[config.mk]
export PLATFORM = asap7
export DESIGN_NAME = cmos_pixel_packer
export DESIGN_NICKNAME = d
export VERILOG_FILES = /design/src/rtl/cmos_pack_pkg.sv /design/src/rtl/cmos_edge_det.sv /design/src/rtl/cmos_pixel_packer.sv
export SDC_FILE = /design/constraint.sdc
export NUM_CORES = 1
export LEC_CHECK = 0
export ABC_AREA = 1
export BUFFER_PORTS_ARGS = -buffer_cell BUFx4_ASAP7_75t_R
export CAP_MARGIN = 10
export CORE_MARGIN = 2
export CORE_UTILIZATION = 51
export CORNER = BC
export CTS_BUF_LIST = BUFx8_ASAP7_75t_R BUFx16f_ASAP7_75t_R
export CTS_CLUSTER_SIZE = 28
export DETAILED_ROUTE_END_ITERATION = 10
export PLACE_DENSITY = 0.77
export SLEW_MARGIN = 30
export SYNTH_ARGS = -nofsm -noshare
export SYNTH_HDL_FRONTEND = slang
export SYNTH_HIERARCHICAL = 1
export SYNTH_MINIMUM_KEEP_SIZE = 0
export SYNTH_SLANG_ARGS = --single-unit
[constraint.sdc]
# times in ps, capacitances in fF
create_clock -name pclk -period 170 [get_ports pclk]
set_input_delay 17 -clock pclk [delete_from_list [all_inputs] [get_ports pclk]]
set_output_delay 17 -clock pclk [all_outputs]
set_load 0.5 [all_outputs]
[src/rtl/cmos_pack_pkg.sv]
// Shared definitions for the CMOS pixel packer.
//
// Contents:
//   state_t  - capture FSM states (IDLE, WAIT_VS, ACTIVE)
//   BPP_MIN  - smallest legal BYTES_PER_PIX
//   BPP_MAX  - largest legal BYTES_PER_PIX
//   BCNT_W   - width of the byte-in-pixel counter (covers 0..BPP_MAX-1)
package cmos_pack_pkg;

  typedef enum logic [1:0] {
    IDLE    = 2'd0,
    WAIT_VS = 2'd1,
    ACTIVE  = 2'd2
  } state_t;

  localparam int BPP_MIN = 1;
  localparam int BPP_MAX = 4;
  localparam int BCNT_W  = 2;

endpackage

[src/rtl/cmos_edge_det.sv]
// Single-bit edge detector: one register stage plus combinational rise and
// fall flags comparing the live input against its registered copy.
//
// Ports:
//   clk  - clock, rising edge
//   srst - synchronous active-high reset (clears the register)
//   d    - input level
//   q    - d delayed by one clock
//   rise - d=1 while q=0
//   fall - d=0 while q=1
module cmos_edge_det (
  input  logic clk,
  input  logic srst,
  input  logic d,
  output logic q,
  output logic rise,
  output logic fall
);

  logic d_reg;

  always_ff @(posedge clk) begin
    if (srst) begin
      d_reg <= 1'b0;
    end else begin
      d_reg <= d;
    end
  end

  assign q    = d_reg;
  assign rise = d & ~d_reg;
  assign fall = ~d & d_reg;

endmodule

[src/rtl/cmos_pixel_packer.sv]
// Packs bytes from a parallel CMOS sensor port (vsync / href / data) into
// whole pixels of BYTES_PER_PIX bytes, with frame and line markers.
//
// Capture only starts after the first vsync rising edge following reset.
// A pixel is emitted one clock after its final byte is accepted. A line that
// ends on a partial pixel drops the partial bytes and flags odd_err_o
// together with eol_o. A vsync rising edge restarts pixel alignment silently
// and re-arms sof_o for the next emitted pixel.
//
// Parameters:
//   IN_W          - sensor byte width
//   BYTES_PER_PIX - bytes per output pixel, 1..4
//   MSB_FIRST     - 1: first byte lands in the MSBs of pdata_o, 0: in the LSBs
//   CNT_W         - statistics counter width
//
// Ports:
//   pclk        - clock, rising edge
//   rst         - synchronous active-high reset
//   vs_i        - sensor vsync, active-high
//   de_i        - sensor byte valid (href)
//   pdata_i     - sensor byte
//   pix_vld_o   - one-cycle strobe, pdata_o carries a new pixel
//   pdata_o     - packed pixel, held between strobes
//   sof_o       - marks the first pixel after a vsync rising edge
//   eol_o       - one-cycle end-of-line pulse
//   vs_o        - vs_i delayed by one clock
//   odd_err_o   - one-cycle pulse, line ended on a partial pixel
//   line_cnt_o  - lines in the previous frame (CMOS_PACK_STAT_EN only)
//   pix_cnt_o   - pixels in the previous line (CMOS_PACK_STAT_EN only)
//
// Build option: define CMOS_PACK_STAT_EN to add the saturating line / pixel
// statistics counters and their output ports.
module cmos_pixel_packer
  import cmos_pack_pkg::*;
#(
  parameter int IN_W          = 8,
  parameter int BYTES_PER_PIX = 2,
  parameter int MSB_FIRST     = 1,
  parameter int CNT_W         = 12
) (
  input  logic                          pclk,
  input  logic                          rst,
  input  logic                          vs_i,
  input  logic                          de_i,
  input  logic [IN_W-1:0]               pdata_i,
  output logic                          pix_vld_o,
  output logic [IN_W*BYTES_PER_PIX-1:0] pdata_o,
  output logic                          sof_o,
  output logic                          eol_o,
  output logic                          vs_o,
  output logic                          odd_err_o
`ifdef CMOS_PACK_STAT_EN
  ,
  output logic [CNT_W-1:0]              line_cnt_o,
  output logic [CNT_W-1:0]              pix_cnt_o
`endif
);

  localparam int PIX_W = IN_W * BYTES_PER_PIX;
  localparam logic [BCNT_W-1:0] BCNT_LAST = BCNT_W'(BYTES_PER_PIX - 1);

  if (BYTES_PER_PIX < BPP_MIN || BYTES_PER_PIX > BPP_MAX) begin : g_bad_bpp
    $error("cmos_pixel_packer: BYTES_PER_PIX must be within 1..4");
  end

  // ---------------------------------------------------------------------
  // Sync edge detection
  // ---------------------------------------------------------------------
  logic vs_q, vs_rise, vs_fall;
  logic de_q, de_rise, de_fall;

  cmos_edge_det u_vs_edge (
    .clk  (pclk),
    .srst (rst),
    .d    (vs_i),
    .q    (vs_q),
    .rise (vs_rise),
    .fall (vs_fall)
  );

  cmos_edge_det u_de_edge (
    .clk  (pclk),
    .srst (rst),
    .d    (de_i),
    .q    (de_q),
    .rise (de_rise),
    .fall (de_fall)
  );

  // Edge outputs this block has no use for.
  logic unused_edges;
  assign unused_edges = ^{vs_fall, de_rise, de_q};

  assign vs_o = vs_q;

  // ---------------------------------------------------------------------
  // Capture FSM and byte counter
  // ---------------------------------------------------------------------
  state_t            state_reg, state_next;
  logic [BCNT_W-1:0] bcnt_reg, bcnt_next;
  logic              sof_arm_reg, sof_arm_next;
  logic              accept;
  logic              last_byte;
  logic              line_end;
  logic              partial_drop;

  always_ff @(posedge pclk) begin
    if (rst) begin
      state_reg   <= IDLE;
      bcnt_reg    <= '0;
      sof_arm_reg <= 1'b0;
    end else begin
      state_reg   <= state_next;
      bcnt_reg    <= bcnt_next;
      sof_arm_reg <= sof_arm_next;
    end
  end

  always_comb begin
    state_next   = state_reg;
    bcnt_next    = bcnt_reg;
    sof_arm_next = sof_arm_reg;
    accept       = 1'b0;
    last_byte    = 1'b0;
    line_end     = 1'b0;
    partial_drop = 1'b0;

    case (state_reg)
      IDLE: begin
        state_next = WAIT_VS;
      end
      WAIT_VS: begin
        if (vs_rise) begin
          state_next = ACTIVE;
        end
      end
      ACTIVE: begin
        // A byte arriving with a vsync edge belongs to no frame: the edge
        // wins and the byte is dropped.
        accept       = de_i & ~vs_rise;
        last_byte    = accept & (bcnt_reg == BCNT_LAST);
        line_end     = de_fall;
        partial_drop = de_fall & (bcnt_reg != '0) & ~vs_rise;
      end
      default: begin
        state_next = IDLE;
      end
    endcase

    // accept (de_i=1) and line_end (de_i=0) are mutually exclusive.
    if (vs_rise || line_end) begin
      bcnt_next = '0;
    end else if (accept) begin
      bcnt_next = last_byte ? '0 : bcnt_reg + BCNT_W'(1);
    end

    // vs_rise and last_byte never coincide, so the order is immaterial.
    if (vs_rise) begin
      sof_arm_next = 1'b1;
    end else if (last_byte) begin
      sof_arm_next = 1'b0;
    end
  end

  // ---------------------------------------------------------------------
  // Byte slots: every byte except the last is parked in its own register;
  // the last one is taken straight from pdata_i so the pixel is ready on
  // the edge that accepts it.
  // ---------------------------------------------------------------------
  logic [PIX_W-1:0] pix_next;

  for (genvar gi = 0; gi < BYTES_PER_PIX; gi++) begin : g_slot
    localparam int POS = (MSB_FIRST != 0) ? (BYTES_PER_PIX - 1 - gi) : gi;

    if (gi == BYTES_PER_PIX - 1) begin : g_last
      assign pix_next[POS*IN_W +: IN_W] = pdata_i;
    end else begin : g_hold
      logic [IN_W-1:0] byte_reg;

      always_ff @(posedge pclk) begin
        if (rst) begin
          byte_reg <= '0;
        end else if (accept && (bcnt_reg == BCNT_W'(gi))) begin
          byte_reg <= pdata_i;
        end
      end

      assign pix_next[POS*IN_W +: IN_W] = byte_reg;
    end
  end

  // ---------------------------------------------------------------------
  // Registered outputs
  // ---------------------------------------------------------------------
  always_ff @(posedge pclk) begin
    if (rst) begin
      pix_vld_o <= 1'b0;
      pdata_o   <= '0;
      sof_o     <= 1'b0;
      eol_o     <= 1'b0;
      odd_err_o <= 1'b0;
    end else begin
      pix_vld_o <= last_byte;
      sof_o     <= last_byte & sof_arm_reg;
      eol_o     <= line_end;
      odd_err_o <= partial_drop;
      if (last_byte) begin
        pdata_o <= pix_next;
      end
    end
  end

  // ---------------------------------------------------------------------
  // Frame statistics
  // ---------------------------------------------------------------------
`ifdef CMOS_PACK_STAT_EN
  localparam logic [CNT_W-1:0] CNT_MAX = {CNT_W{1'b1}};

  logic [CNT_W-1:0] line_acc_reg, pix_acc_reg;
  logic [CNT_W-1:0] line_total, pix_total;

  // Running totals including this cycle's event, so an eol_o or pix_vld_o
  // that lands on the capture cycle is still counted in the closing period.
  always_comb begin
    line_total = line_acc_reg;
    pix_total  = pix_acc_reg;
    if (eol_o && (line_acc_reg != CNT_MAX)) begin
      line_total = line_acc_reg + CNT_W'(1);
    end
    if (pix_vld_o && (pix_acc_reg != CNT_MAX)) begin
      pix_total = pix_acc_reg + CNT_W'(1);
    end
  end

  always_ff @(posedge pclk) begin
    if (rst) begin
      line_acc_reg <= '0;
      pix_acc_reg  <= '0;
      line_cnt_o   <= '0;
      pix_cnt_o    <= '0;
    end else begin
      if (vs_rise) begin
        line_cnt_o   <= line_total;
        line_acc_reg <= '0;
      end else begin
        line_acc_reg <= line_total;
      end

      if (eol_o) begin
        pix_cnt_o   <= pix_total;
        pix_acc_reg <= '0;
      end else if (vs_rise) begin
        pix_acc_reg <= '0;
      end else begin
        pix_acc_reg <= pix_total;
      end
    end
  end
`else
  if (CNT_W < 1) begin : g_bad_cnt_w
    $error("cmos_pixel_packer: CNT_W must be at least 1");
  end
`endif

endmodule
Word level (Yosys, flattened, before mapping)
Cells that the tools add are included.

storage, ports and cells
  input port bits = 12
  logic and storage cells = 44
  output and inout bits = 21
  flip-flop bits (word level) = 35

cells by class
  bitwise logic cells = 11
  reduce and logical (&&, ||, !) cells = 9
  mux-type cells = 8
  equality and inequality tests = 4
  add/subtract/negate cells = 1

operators by type and width
  operator               number
  $and A1 B1 Y1          7
  $pmux W2 S3            1
  $mux W1                5
  $eq A2 B1 Y1 const B   2
  $logic_not A2 Y1       2
  $mux W2                2
  $not A1 Y1             4
  $reduce_bool A2 Y1     2
  $reduce_or A2 Y1       2
  $add A2 B1 Y2 const B  1
  $eq A2 B2 Y1 const B   1
  $ne A2 B2 Y1 const B   1
  $reduce_and A2 Y1      1
  $logic_and A1 B1 Y1    1
  $logic_or A1 B1 Y1     1

Logic depth before layout (Yosys ltp)
Gate-level depths: netlist (run 1).

  word-level depth = 8
  gate-level depth with buffers = 7

Hierarchy
Netlist (run 1), hierarchy kept.

modules (own cells, without submodules)
  module             times used  area each (um2)  cells an instance
  cmos_pixel_packer  1           25.048           177
  cmos_edge_det      2           0.773            6

Least setup slack after synthesis (run 1)
Ideal clock, no wire load.

  path kind = reg-to-reg
  start = register u_vs_edge.d_reg (netlist: u_vs_edge/q)
  end = register sof_o
  cell stages (with the launch flop) = 7
  clock period less this slack = 163.6 ps
  path buffers = 1
  setup slack = 6.4 ps
  required time = 154.6 ps
  arrival time = 148.2 ps
  path through = DFFHQNx1 AND2x4 INVx4 NAND2x2 NOR2x2 BUFx12f AND4x2

on the way
  longest elaborated chain between the ends = 7

RTL lines
  element                   line                      text
  start: declaration        cmos_edge_det.sv:20       logic d_reg;
  start signal: assignment  cmos_edge_det.sv:24       d_reg <= 1'b0;
  start signal: assignment  cmos_edge_det.sv:26       d_reg <= d;
  $not A1 Y1                cmos_edge_det.sv:31       assign rise = d & ~d_reg;
  $and A1 B1 Y1             cmos_edge_det.sv:31
  $not A1 Y1                cmos_pixel_packer.sv:140  accept = de_i & ~vs_rise;
  $and A1 B1 Y1             cmos_pixel_packer.sv:140
  $and A1 B1 Y1             cmos_pixel_packer.sv:141  last_byte = accept & (bcnt_reg == BCNT_LAST);
  $mux W1                   cmos_pixel_packer.sv:128  case (state_reg)
  $and A1 B1 Y1             cmos_pixel_packer.sv:204  sof_o <= last_byte & sof_arm_reg;
  end signal: assignment    cmos_pixel_packer.sv:204
  end: declaration          cmos_pixel_packer.sv:48   output logic sof_o,

Every way passes these cells.
A chain may end at the register's enable or synchronous reset.

Final worst setup path (run 1)
  start = register state_reg[0]
  end = register pdata_o[7]

on the way
  longest elaborated chain between the ends = 2

RTL lines
  element                   line                      text
  start: declaration        cmos_pixel_packer.sv:99   state_t state_reg, state_next;
  start signal: assignment  cmos_pixel_packer.sv:113  state_reg <= state_next;
  $eq A2 B2 Y1              cmos_pixel_packer.sv:128
  $mux W1                   cmos_pixel_packer.sv:128
  end signal: assignment    cmos_pixel_packer.sv:208  pdata_o <= pix_next;
  end: declaration          cmos_pixel_packer.sv:47   output logic [IN_W*BYTES_PER_PIX-1:0] pdata_o,

Every way passes these cells.

==> impl_metrics.py, run 1 <==
metrics = {
    "run_status": {
        "run_status": "complete, no violations",
    },
    "floorplanning": {
        "start_util": 0.526,
        "fp.dieH_um": 11.2,
        "die-area_um2": 125,
        "io_pins": 33,
        "rows": 26,
        "core_area_um2": 50.0,
        "die_w_um": 11.2,
    },
    "routing": {
        "post-route-drc-count": 0,
        "vias": 1548,
        "wl_um": 410,
        "ant_nets": 0,
        "drt_pass1_iterations": 3,
        "avgViaCountPerCell": 5.65,
        "avgRoutedWirePerCell_um": 1.50,
        "drt_iter0_drc": 24,
    },
    "placement": {
        "gp_congestion": 0.509,
        "dp_hpwl_um": 321,
        "port_buffers": 32,
    },
    "worst_setup_path": {
        "worstReg2RegStart": "state_reg[0]",
        "cp.arrival_ps": 178,
        "r2r_cells": 6,
        "critical_path_required_ps": 193,
        "ff2ff_setup_slack_ps": 15,
        "cp_max_fo": 10,
        "criticalPathCategory": "register to register",
        "reg2reg_to": "pdata_o[7]",
        "startpoint_type": "register",
        "cp-end-kind": "register",
    },
    "grt": {
        "grt_max_degree": 28,
        "grt_overflow": 0,
        "grt_pass1_vias": 1502,
        "track_usage": 0.0430,
        "grt_first_pass_wirelength_um": 690,
    },
    "sta": {
        "final_hold_viol_count": 0,
        "finalSetupTns_ps": 0,
        "fmax_mhz": 6440,
        "setup_violations": 0,
        "rsz0062_at_grt": "no",
        "period_share": 0.913,
        "finalClockSkew_ps": 1.59,
        "slew_headroom": 0.669,
        "maxSlewViolCount": 0,
        "period_minus_slack_ps": 155,
        "worst_slew_pin_slew_ps": 106,
    },
    "min_path": {
        "holdPathStages": 3,
        "hold_end": "pdata_o[4]",
        "hp-class": "primary input to register",
        "worstHoldStart": "pdata_i[4]",
    },
    "pwr": {
        "p_int_uw": 471,
        "pwr-share-seq": 0.526,
        "p_clk_frac": 0.386,
        "netSwitchingFraction": 0.224,
        "ir_drop_mv": 6.06,
        "power.share.combinational": 0.088,
        "p_leak_nw": 20.4,
        "switchingPower_uw": 136,
        "power.density_nw_per_um2": 19300,
    },
    "clock_tree": {
        "post_cts.repair.setup_buffers": 0,
        "cts_resized": 0,
        "clk_latency_ps": 35,
        "clkSinkCount": 35,
        "cts_max_path_buffers": 2,
        "clockRootBuffer": "BUFx8",
        "clk_pin_slew_ps": 11,
        "numCtsBuffers": 5,
        "cts_tree": "done",
        "htree_num_levels": 2,
    },
    "synthesis": {
        "yosysWarnings": 34,
        "syn_nets": 198,
        "synthesis.area_um2": 26.3,
        "syn_inst": 186,
        "syn_avg_cell_area_um2": 0.141,
    },
    "finish": {
        "largest_register_ffs": 16,
        "area_growth_pct": 19.4,
        "fin_util": 0.628,
        "antenna_cells": 0,
        "drive_gt1_frac": 0.306,
        "num-nets-final": 235,
        "fillerInstances": 272,
    },
    "job": {
        "max_cap_viol_count": 0,
    },
}
## per-layer routing
metal	global-route usage	vias to the layer above	wire, µm
M4	0.0158	26	22
M2	0.0875	800	156
M7	0	-	0
M1	-	663	-
M3	0.0848	59	206
M5	0.0212	0	24
M6	0	0	0
## what timing repair did
action / in CTS / in global routing
setup endpoints to repair: 0 / 0
hold endpoints to repair: 1 / 1
hold buffers: 1 / 1
## through the flow
step	area [µm²]	power (mW)	hold slack (ps)	setup WS (ps)	instances
2_1_floorplan	26.3	0.365	12.4	12.3	186
3_3_place_gp	30.4	0.381	35.2	20.1	266
3_5_place_dp	30.4	0.381	35.3	18.5	266
4_1_cts	31.3	0.610	0.323	17.1	273
5_1_grt	31.4	0.622	5.56	9.41	274
6_report	31.4	0.607	5.87	14.8	274
## power groups by stage
| stage | Clock (mW) | Sequential (mW) | Combinational, mW |
|---|---|---|---|
| after floorplan | 0 | 0.328 | 0.0371 |
| after global placement | 0 | 0.328 | 0.0528 |
| after detailed placement | 0 | 0.328 | 0.0529 |
| after CTS | 0.237 | 0.319 | 0.0536 |
| after global routing | 0.247 | 0.319 | 0.0559 |
| final | 0.234 | 0.319 | 0.0537 |
## layout make-up
class,instances,area [µm²],area share
inverters,41,1.97,0.0626
flip-flops and latches,35,10.2,0.325
multi-input cells,99,12.6,0.400
clock inverters,1,0.0437,0.00139
clock buffers,5,0.875,0.0278
well taps,52,1.52,0.0483
repair buffers,41,4.26,0.135
## placed cells by master (no fill, tap or decap)
master	n
NOR2x1	4
AND3x1	3
AND4x1	1
OA21x2	1
OA211x2	1
AND2x4	2
NAND3x1	24
AO21x1	2
XOR2x2	1
AND2x2	1
AOI21x1	25
OAI21x1	25
NOR2x2	4
AND4x2	1
DFFHQNx1	35
INVx2	6
BUFx8	5
BUFx6f	4
NAND2x2	3
BUFx3	3
BUFx2	2
BUFx4	32
NAND2x1	1
INVx4	2
INVx1	34
## critical path, cell delays in order, from the launching register on
cell and delay, ps:
DFFHQNx1 47, INVx2 13, NOR2x2 14, NAND2x2 22, BUFx6f 21, OAI21x1 10
AOI21x1 9
## worst max path at each step
stage | cells past startpoint | slack (ps) | from | endpoint
floorplan | 6 | 12 | u_vs_edge/q | sof_o
finish | 6 | 15 | state_reg[0] | pdata_o[7]
global route | 6 | 9 | state_reg[0] | pdata_o[10]
global placement | 7 | 20 | u_vs_edge/q | g_slot[0].g_hold.byte_reg[4]
CTS | 6 | 17 | state_reg[0] | pdata_o[10]
detailed placement | 7 | 19 | u_vs_edge/q | pdata_o[1]
Note: power is estimated with default switching activity, not from simulation.
==> run 2: changes to the inputs <==
Settings changed: PLACE_DENSITY 0.77 to default, PLACE_DENSITY_LB_ADDON from default to 0.15.
==> run 2 against run 1 <==
Compared with the run above: combinational power fell by 1%; cell count unchanged; clock-buffer cell count is 1 higher; critical path depth unchanged; setup slack gained 2.6 ps; sequential share of layout area shrank 0.060 points; hold slack worse by 4.4 ps; flip-flop and latch count did not move; critical path type unchanged.
==> impl_metrics.py, run 2 (synthesis gave the netlist of run 1 again) <==
metrics = {
    "routing": {
        "wl_m2_um": 165,
        "ant_nets": 0,
        "avgRoutedWirePerCell_um": 1.57,
        "avgViaCountPerCell": 5.68,
        "wl_um": 431,
        "drt_pass1_iterations": 2,
        "vias": 1556,
        "post-route-drc-count": 0,
        "drt_iter0_drc": 20,
        "dr_wl_m3_um": 216,
        "dr_wl_m4_um": 27,
    },
    "job": {
        "max_cap_viol_count": 0,
    },
    "finish": {
        "antenna_cells": 0,
        "largest_register_ffs": 16,
        "layout_commonest_cell": "DFFHQNx1",
        "fin_util": 0.629,
        "final_cell_mix": "DFFHQNx1 (35), INVx1 (33), BUFx4 (32)",
        "area_growth_pct": 19.6,
        "drive_gt1_frac": 0.311,
        "num-nets-final": 234,
    },
    "grt": {
        "grt_pass1_vias": 1566,
        "grt_max_degree": 28,
        "grt_overflow": 0,
        "track_usage": 0.0468,
        "grt_first_pass_wirelength_um": 752,
    },
    "min_path": {
        "worstHoldStart": "de_i",
        "hold_end": "u_de_edge/q",
        "hp-class": "primary input to register",
        "holdPathStages": 3,
    },
    "placement": {
        "port_buffers": 32,
        "gp_congestion": 0.516,
        "dp_hpwl_um": 336,
    },
    "sta": {
        "slew_headroom": 0.689,
        "rsz0062_at_grt": "no",
        "fmax_mhz": 6560,
        "setup_violations": 0,
        "period_minus_slack_ps": 153,
        "finalClockSkew_ps": 1.18,
        "worst_slew_pin_slew_ps": 99.6,
        "finalSetupTns_ps": 0,
        "final_hold_viol_count": 0,
        "maxSlewViolCount": 0,
        "period_share": 0.897,
    },
    "floorplanning": {
        "die_w_um": 11.2,
        "io_pins": 33,
        "fp.dieH_um": 11.2,
        "core_area_um2": 50.0,
        "die-area_um2": 125,
        "rows": 26,
        "start_util": 0.526,
    },
    "worst_setup_path": {
        "r2r_cells": 6,
        "cp_max_fo": 17,
        "cp-end-kind": "register",
        "setup.worst_path.start": "state_reg[0]",
        "worstReg2RegStart": "state_reg[0]",
        "ff2ff_setup_slack_ps": 17,
        "critical_path_required_ps": 193,
        "criticalPathCategory": "register to register",
        "reg2reg_to": "pdata_o[5]",
        "cp.arrival_ps": 176,
        "startpoint_type": "register",
    },
    "clock_tree": {
        "htree_num_levels": 2,
        "post_cts.repair.setup_buffers": 0,
        "numCtsBuffers": 5,
        "clk_pin_slew_ps": 11,
        "clockRootBuffer": "BUFx8",
        "cts_tree": "done",
        "cts_resized": 0,
        "clk_latency_ps": 35,
        "cts_max_path_buffers": 2,
        "clkSinkCount": 35,
    },
    "pwr": {
        "p_leak_nw": 20.4,
        "power.density_nw_per_um2": 20300,
        "finalPower_uw": 638,
        "ir_drop_mv": 5.33,
    },
    "run_status": {
        "run_status": "complete, no violations",
    },
}
-- run 2: changes by cell type in the layout (fill, tap and decap cells not counted) --
cell    previous run  this run
BUFx2              2         1
INVx2              6         7
BUFx3              3         4
BUFx8              5         6
BUFx6f             4         3
INVx1             34        33
-- run 2: cell type report --
type | instances | area (µm²)
clock buffer | 6 | 1.05
timing repair buffer | 40 | 4.13
clock inverter | 1 | 0.0583
inverter | 41 | 1.97
fill | 244 | 18.6
tap | 52 | 1.52
sequential | 35 | 10.2
multi-input combinational | 99 | 12.6
-- run 2: what timing repair did --
item                       CTS  global route
hold endpoints to repair     1             0
setup endpoints to repair    0             0
hold buffers                 1             0
-- run 2: where the power goes --
part | leakage [nW] | internal, mW | switching, mW
registers | 5.75 | 0.316 | 0.00330
logic | 13.7 | 0.0201 | 0.0330
clock network | 0.946 | 0.161 | 0.105
-- run 2: per-stage QoR --
step           cell area, µm²  hold WS [ps]  cells  worst slack [ps]
3_5_place_dp             30.3          35.5    266              19.2
3_3_place_gp             30.3          35.2    266              21.6
4_1_cts                  31.5         0.668    274              18.9
6_report                 31.5          1.51    274              17.5
2_1_floorplan            26.3          12.4    186              12.3
5_1_grt                  31.5         0.548    274              11.8
-- run 2: worst max-delay path, cell delays in order, from the launching register on --
cell and delay (ps):
DFFHQNx1 47, INVx2 14, NOR2x2 14, NAND2x2 17, BUFx6f 22, OAI21x1 11, AOI21x1 9
-- run 2: worst max path at each step --
stage	depth (start not counted)	slack, ps	end
detailed placement	7	19	pdata_o[12]
finish	6	17	pdata_o[5]
global placement	7	22	pdata_o[4]
floorplan	6	12	sof_o
global route	6	12	pdata_o[3]
CTS	6	19	pdata_o[5]
-- run 2: metal layers --
layer / up-vias / share of wire / global-route usage
M3: 56 / 0.50 / 0.0924
M2: 808 / 0.38 / 0.0945
M4: 30 / 0.063 / 0.0232
M5: 0 / 0.049 / 0.0176
M6: 0 / 0 / 0
M7: - / 0 / 0
M1: 662 / - / -
==> run 3: changes to the inputs <==
--- a/config.mk
+++ b/config.mk
@@ -11,5 +11,5 @@
 export CORE_MARGIN = 2
-export CORE_UTILIZATION = 51
+export CORE_UTILIZATION = 53
 export CORNER = BC
-export CTS_BUF_LIST = BUFx8_ASAP7_75t_R BUFx16f_ASAP7_75t_R
+export CTS_BUF_LIST = BUFx4_ASAP7_75t_R BUFx8_ASAP7_75t_R
 export CTS_CLUSTER_SIZE = 28
--- a/constraint.sdc
+++ b/constraint.sdc
@@ -4,2 +4,2 @@
 set_output_delay 17 -clock pclk [all_outputs]
-set_load 0.5 [all_outputs]
+set_load 10 [all_outputs]
==> run 3 against run 2 <==
Compared with the run above: clock skew up 1.2 ps; hold slack better by 2.9 ps; combinational power up 13%; non-clock buffer count up 9; setup slack worse by 8.9 ps.
==> impl_metrics.py, run 3 (synthesis gave the netlist of run 1 again) <==
metrics = {
    "placement": {
        "dp_hpwl_um": 348,
        "pre_cts_slack_ps": 12.3,
        "gp_congestion": 0.510,
        "port_buffers": 32,
        "place_inst": 263,
    },
    "sta": {
        "rsz0062_at_grt": "no",
        "finalSetupTns_ps": 0,
        "worst_slew_pin_slew_ps": 101,
        "period_share": 0.949,
        "final_hold_viol_count": 0,
        "slew_headroom": 0.684,
        "fmax_mhz": 6200,
        "finalClockSkew_ps": 2.37,
        "maxSlewViolCount": 0,
        "setup_violations": 0,
        "period_minus_slack_ps": 161,
        "worst_slack_ps": 8.61,
    },
    "grt": {
        "grt_overflow": 0,
        "use_m2": 0.0928,
        "grt_pass1_vias": 1583,
        "grtUsagem3": 0.0973,
        "grt_first_pass_wirelength_um": 729,
        "grt_util_m4": 0.0189,
        "track_usage": 0.0468,
        "grt_max_degree": 28,
        "gr-max-usage-layer": "M3",
    },
    "finish": {
        "layout_commonest_cell": "BUFx4",
        "largest_register_ffs": 16,
        "drive_gt1_frac": 0.341,
        "fillerInstances": 244,
        "num-nets-final": 243,
        "finalNonFillerCells": 282,
        "final_cell_mix": "BUFx4 (37), DFFHQNx1 (35), INVx1 (33)",
        "antenna_cells": 0,
        "ff_latch_area_um2": 10.2,
        "area_growth_pct": 20.4,
        "multi_input_area_um2": 12.6,
    },
    "worst_setup_path": {
        "critPathMaxStageDelay_ps": 49,
        "critical_path_required_ps": 199,
        "path_cells": "INVx2, NOR2x2, NAND2x2, BUFx6f, OAI21x1, AOI21x1",
        "cp.arrival_ps": 190,
        "r2r_cells": 6,
        "cp-end-kind": "register",
        "criticalPathCategory": "register to register",
        "crit_buf_inv": 2,
        "startpoint_type": "register",
        "crit_slowest_cell": "DFFHQNx1",
        "crit_cells": 6,
        "cp_max_fo": 25,
        "cpLargestDelayFamily": "flip-flops",
    },
    "clock_tree": {
        "numCtsBuffers": 5,
        "clk_latency_ps": 42,
        "cts_max_path_buffers": 2,
        "clk_pin_slew_ps": 17,
        "cts_tree": "done",
        "clkSinkCount": 35,
        "htree_num_levels": 2,
        "post_cts.repair.setup_buffers": 0,
        "cts_resized": 0,
        "clockRootBuffer": "BUFx4",
    },
    "routing": {
        "wl_um": 456,
        "drt_iter0_drc": 40,
        "avgViaCountPerCell": 5.82,
        "ant_nets": 0,
        "post-route-drc-count": 0,
        "vias": 1641,
        "drt_pass1_iterations": 2,
        "avgRoutedWirePerCell_um": 1.62,
    },
    "floorplanning": {
        "start_util": 0.560,
        "core_area_um2": 47.0,
        "die_w_um": 11.0,
        "io_pins": 33,
        "fp.dieH_um": 11.0,
        "rows": 25,
        "die-area_um2": 122,
    },
    "job": {
        "max_cap_viol_count": 0,
    },
    "min_path": {
        "holdPathStages": 4,
        "hp-class": "primary input to register",
    },
    "pwr": {
        "power.density_nw_per_um2": 18200,
        "ir_drop_mv": 3.19,
        "p_leak_nw": 20.2,
    },
    "run_status": {
        "run_status": "complete, no violations",
    },
}
-- run 3: cell types whose count changed in the layout (fill, tap and decap cells not counted), sizes merged --
cell	before	now
INV	42	44
BUF	46	54
-- run 3: worst paths after layout --
path | slack, ps | to | start
max | 9 | pdata_o[1] | state_reg[0]
max reg2reg | 9 | pdata_o[1] | state_reg[0]
min reg2reg | 44 | pdata_o[8] | pdata_o[8]
min | 4 | u_de_edge/q | de_i
-- run 3: area by class of cell --
type	instances	share of cell area
multi-input combinational	99	0.396
sequential	35	0.322
timing repair buffer	49	0.150
inverter	41	0.0621
tap	50	0.0460
clock buffer	5	0.0161
clock inverter	3	0.00736
-- run 3: stage by stage --
stage	util	power, mW	hold slack, ps	cell area, µm²
2_1_floorplan	-	0.367	12.4	26.3
3_3_place_gp	0.641	0.382	35.2	30.2
3_5_place_dp	0.641	0.383	35.6	30.2
4_1_cts	0.673	0.577	1.15	31.6
5_1_grt	0.674	0.589	3.55	31.7
6_report	0.674	0.575	4.43	31.7
-- run 3: repair_timing --
item                       4_1_cts  5_1_grt
hold buffers                    10        1
hold endpoints to repair        18        1
setup endpoints to repair        0        0
-- run 3: routing by layer --
metal	part of all wire	wire, µm
M7	0	0
M3	0.50	230
M6	0	0
M5	0.037	17
M2	0.39	176
M4	0.066	30
-- run 3: worst min-delay path, stage by stage --
cell	delay, ps
BUFx2	10
BUFx4	20
INVx2	6
NOR2x2	5
-- run 3: where the power goes --
group | internal [mW] | switching (mW) | leakage [nW]
registers | 0.313 | 0.00339 | 5.75
clock network | 0.0804 | 0.118 | 0.544
logic | 0.0239 | 0.0361 | 13.9
total | 0.418 | 0.158 | 20.2
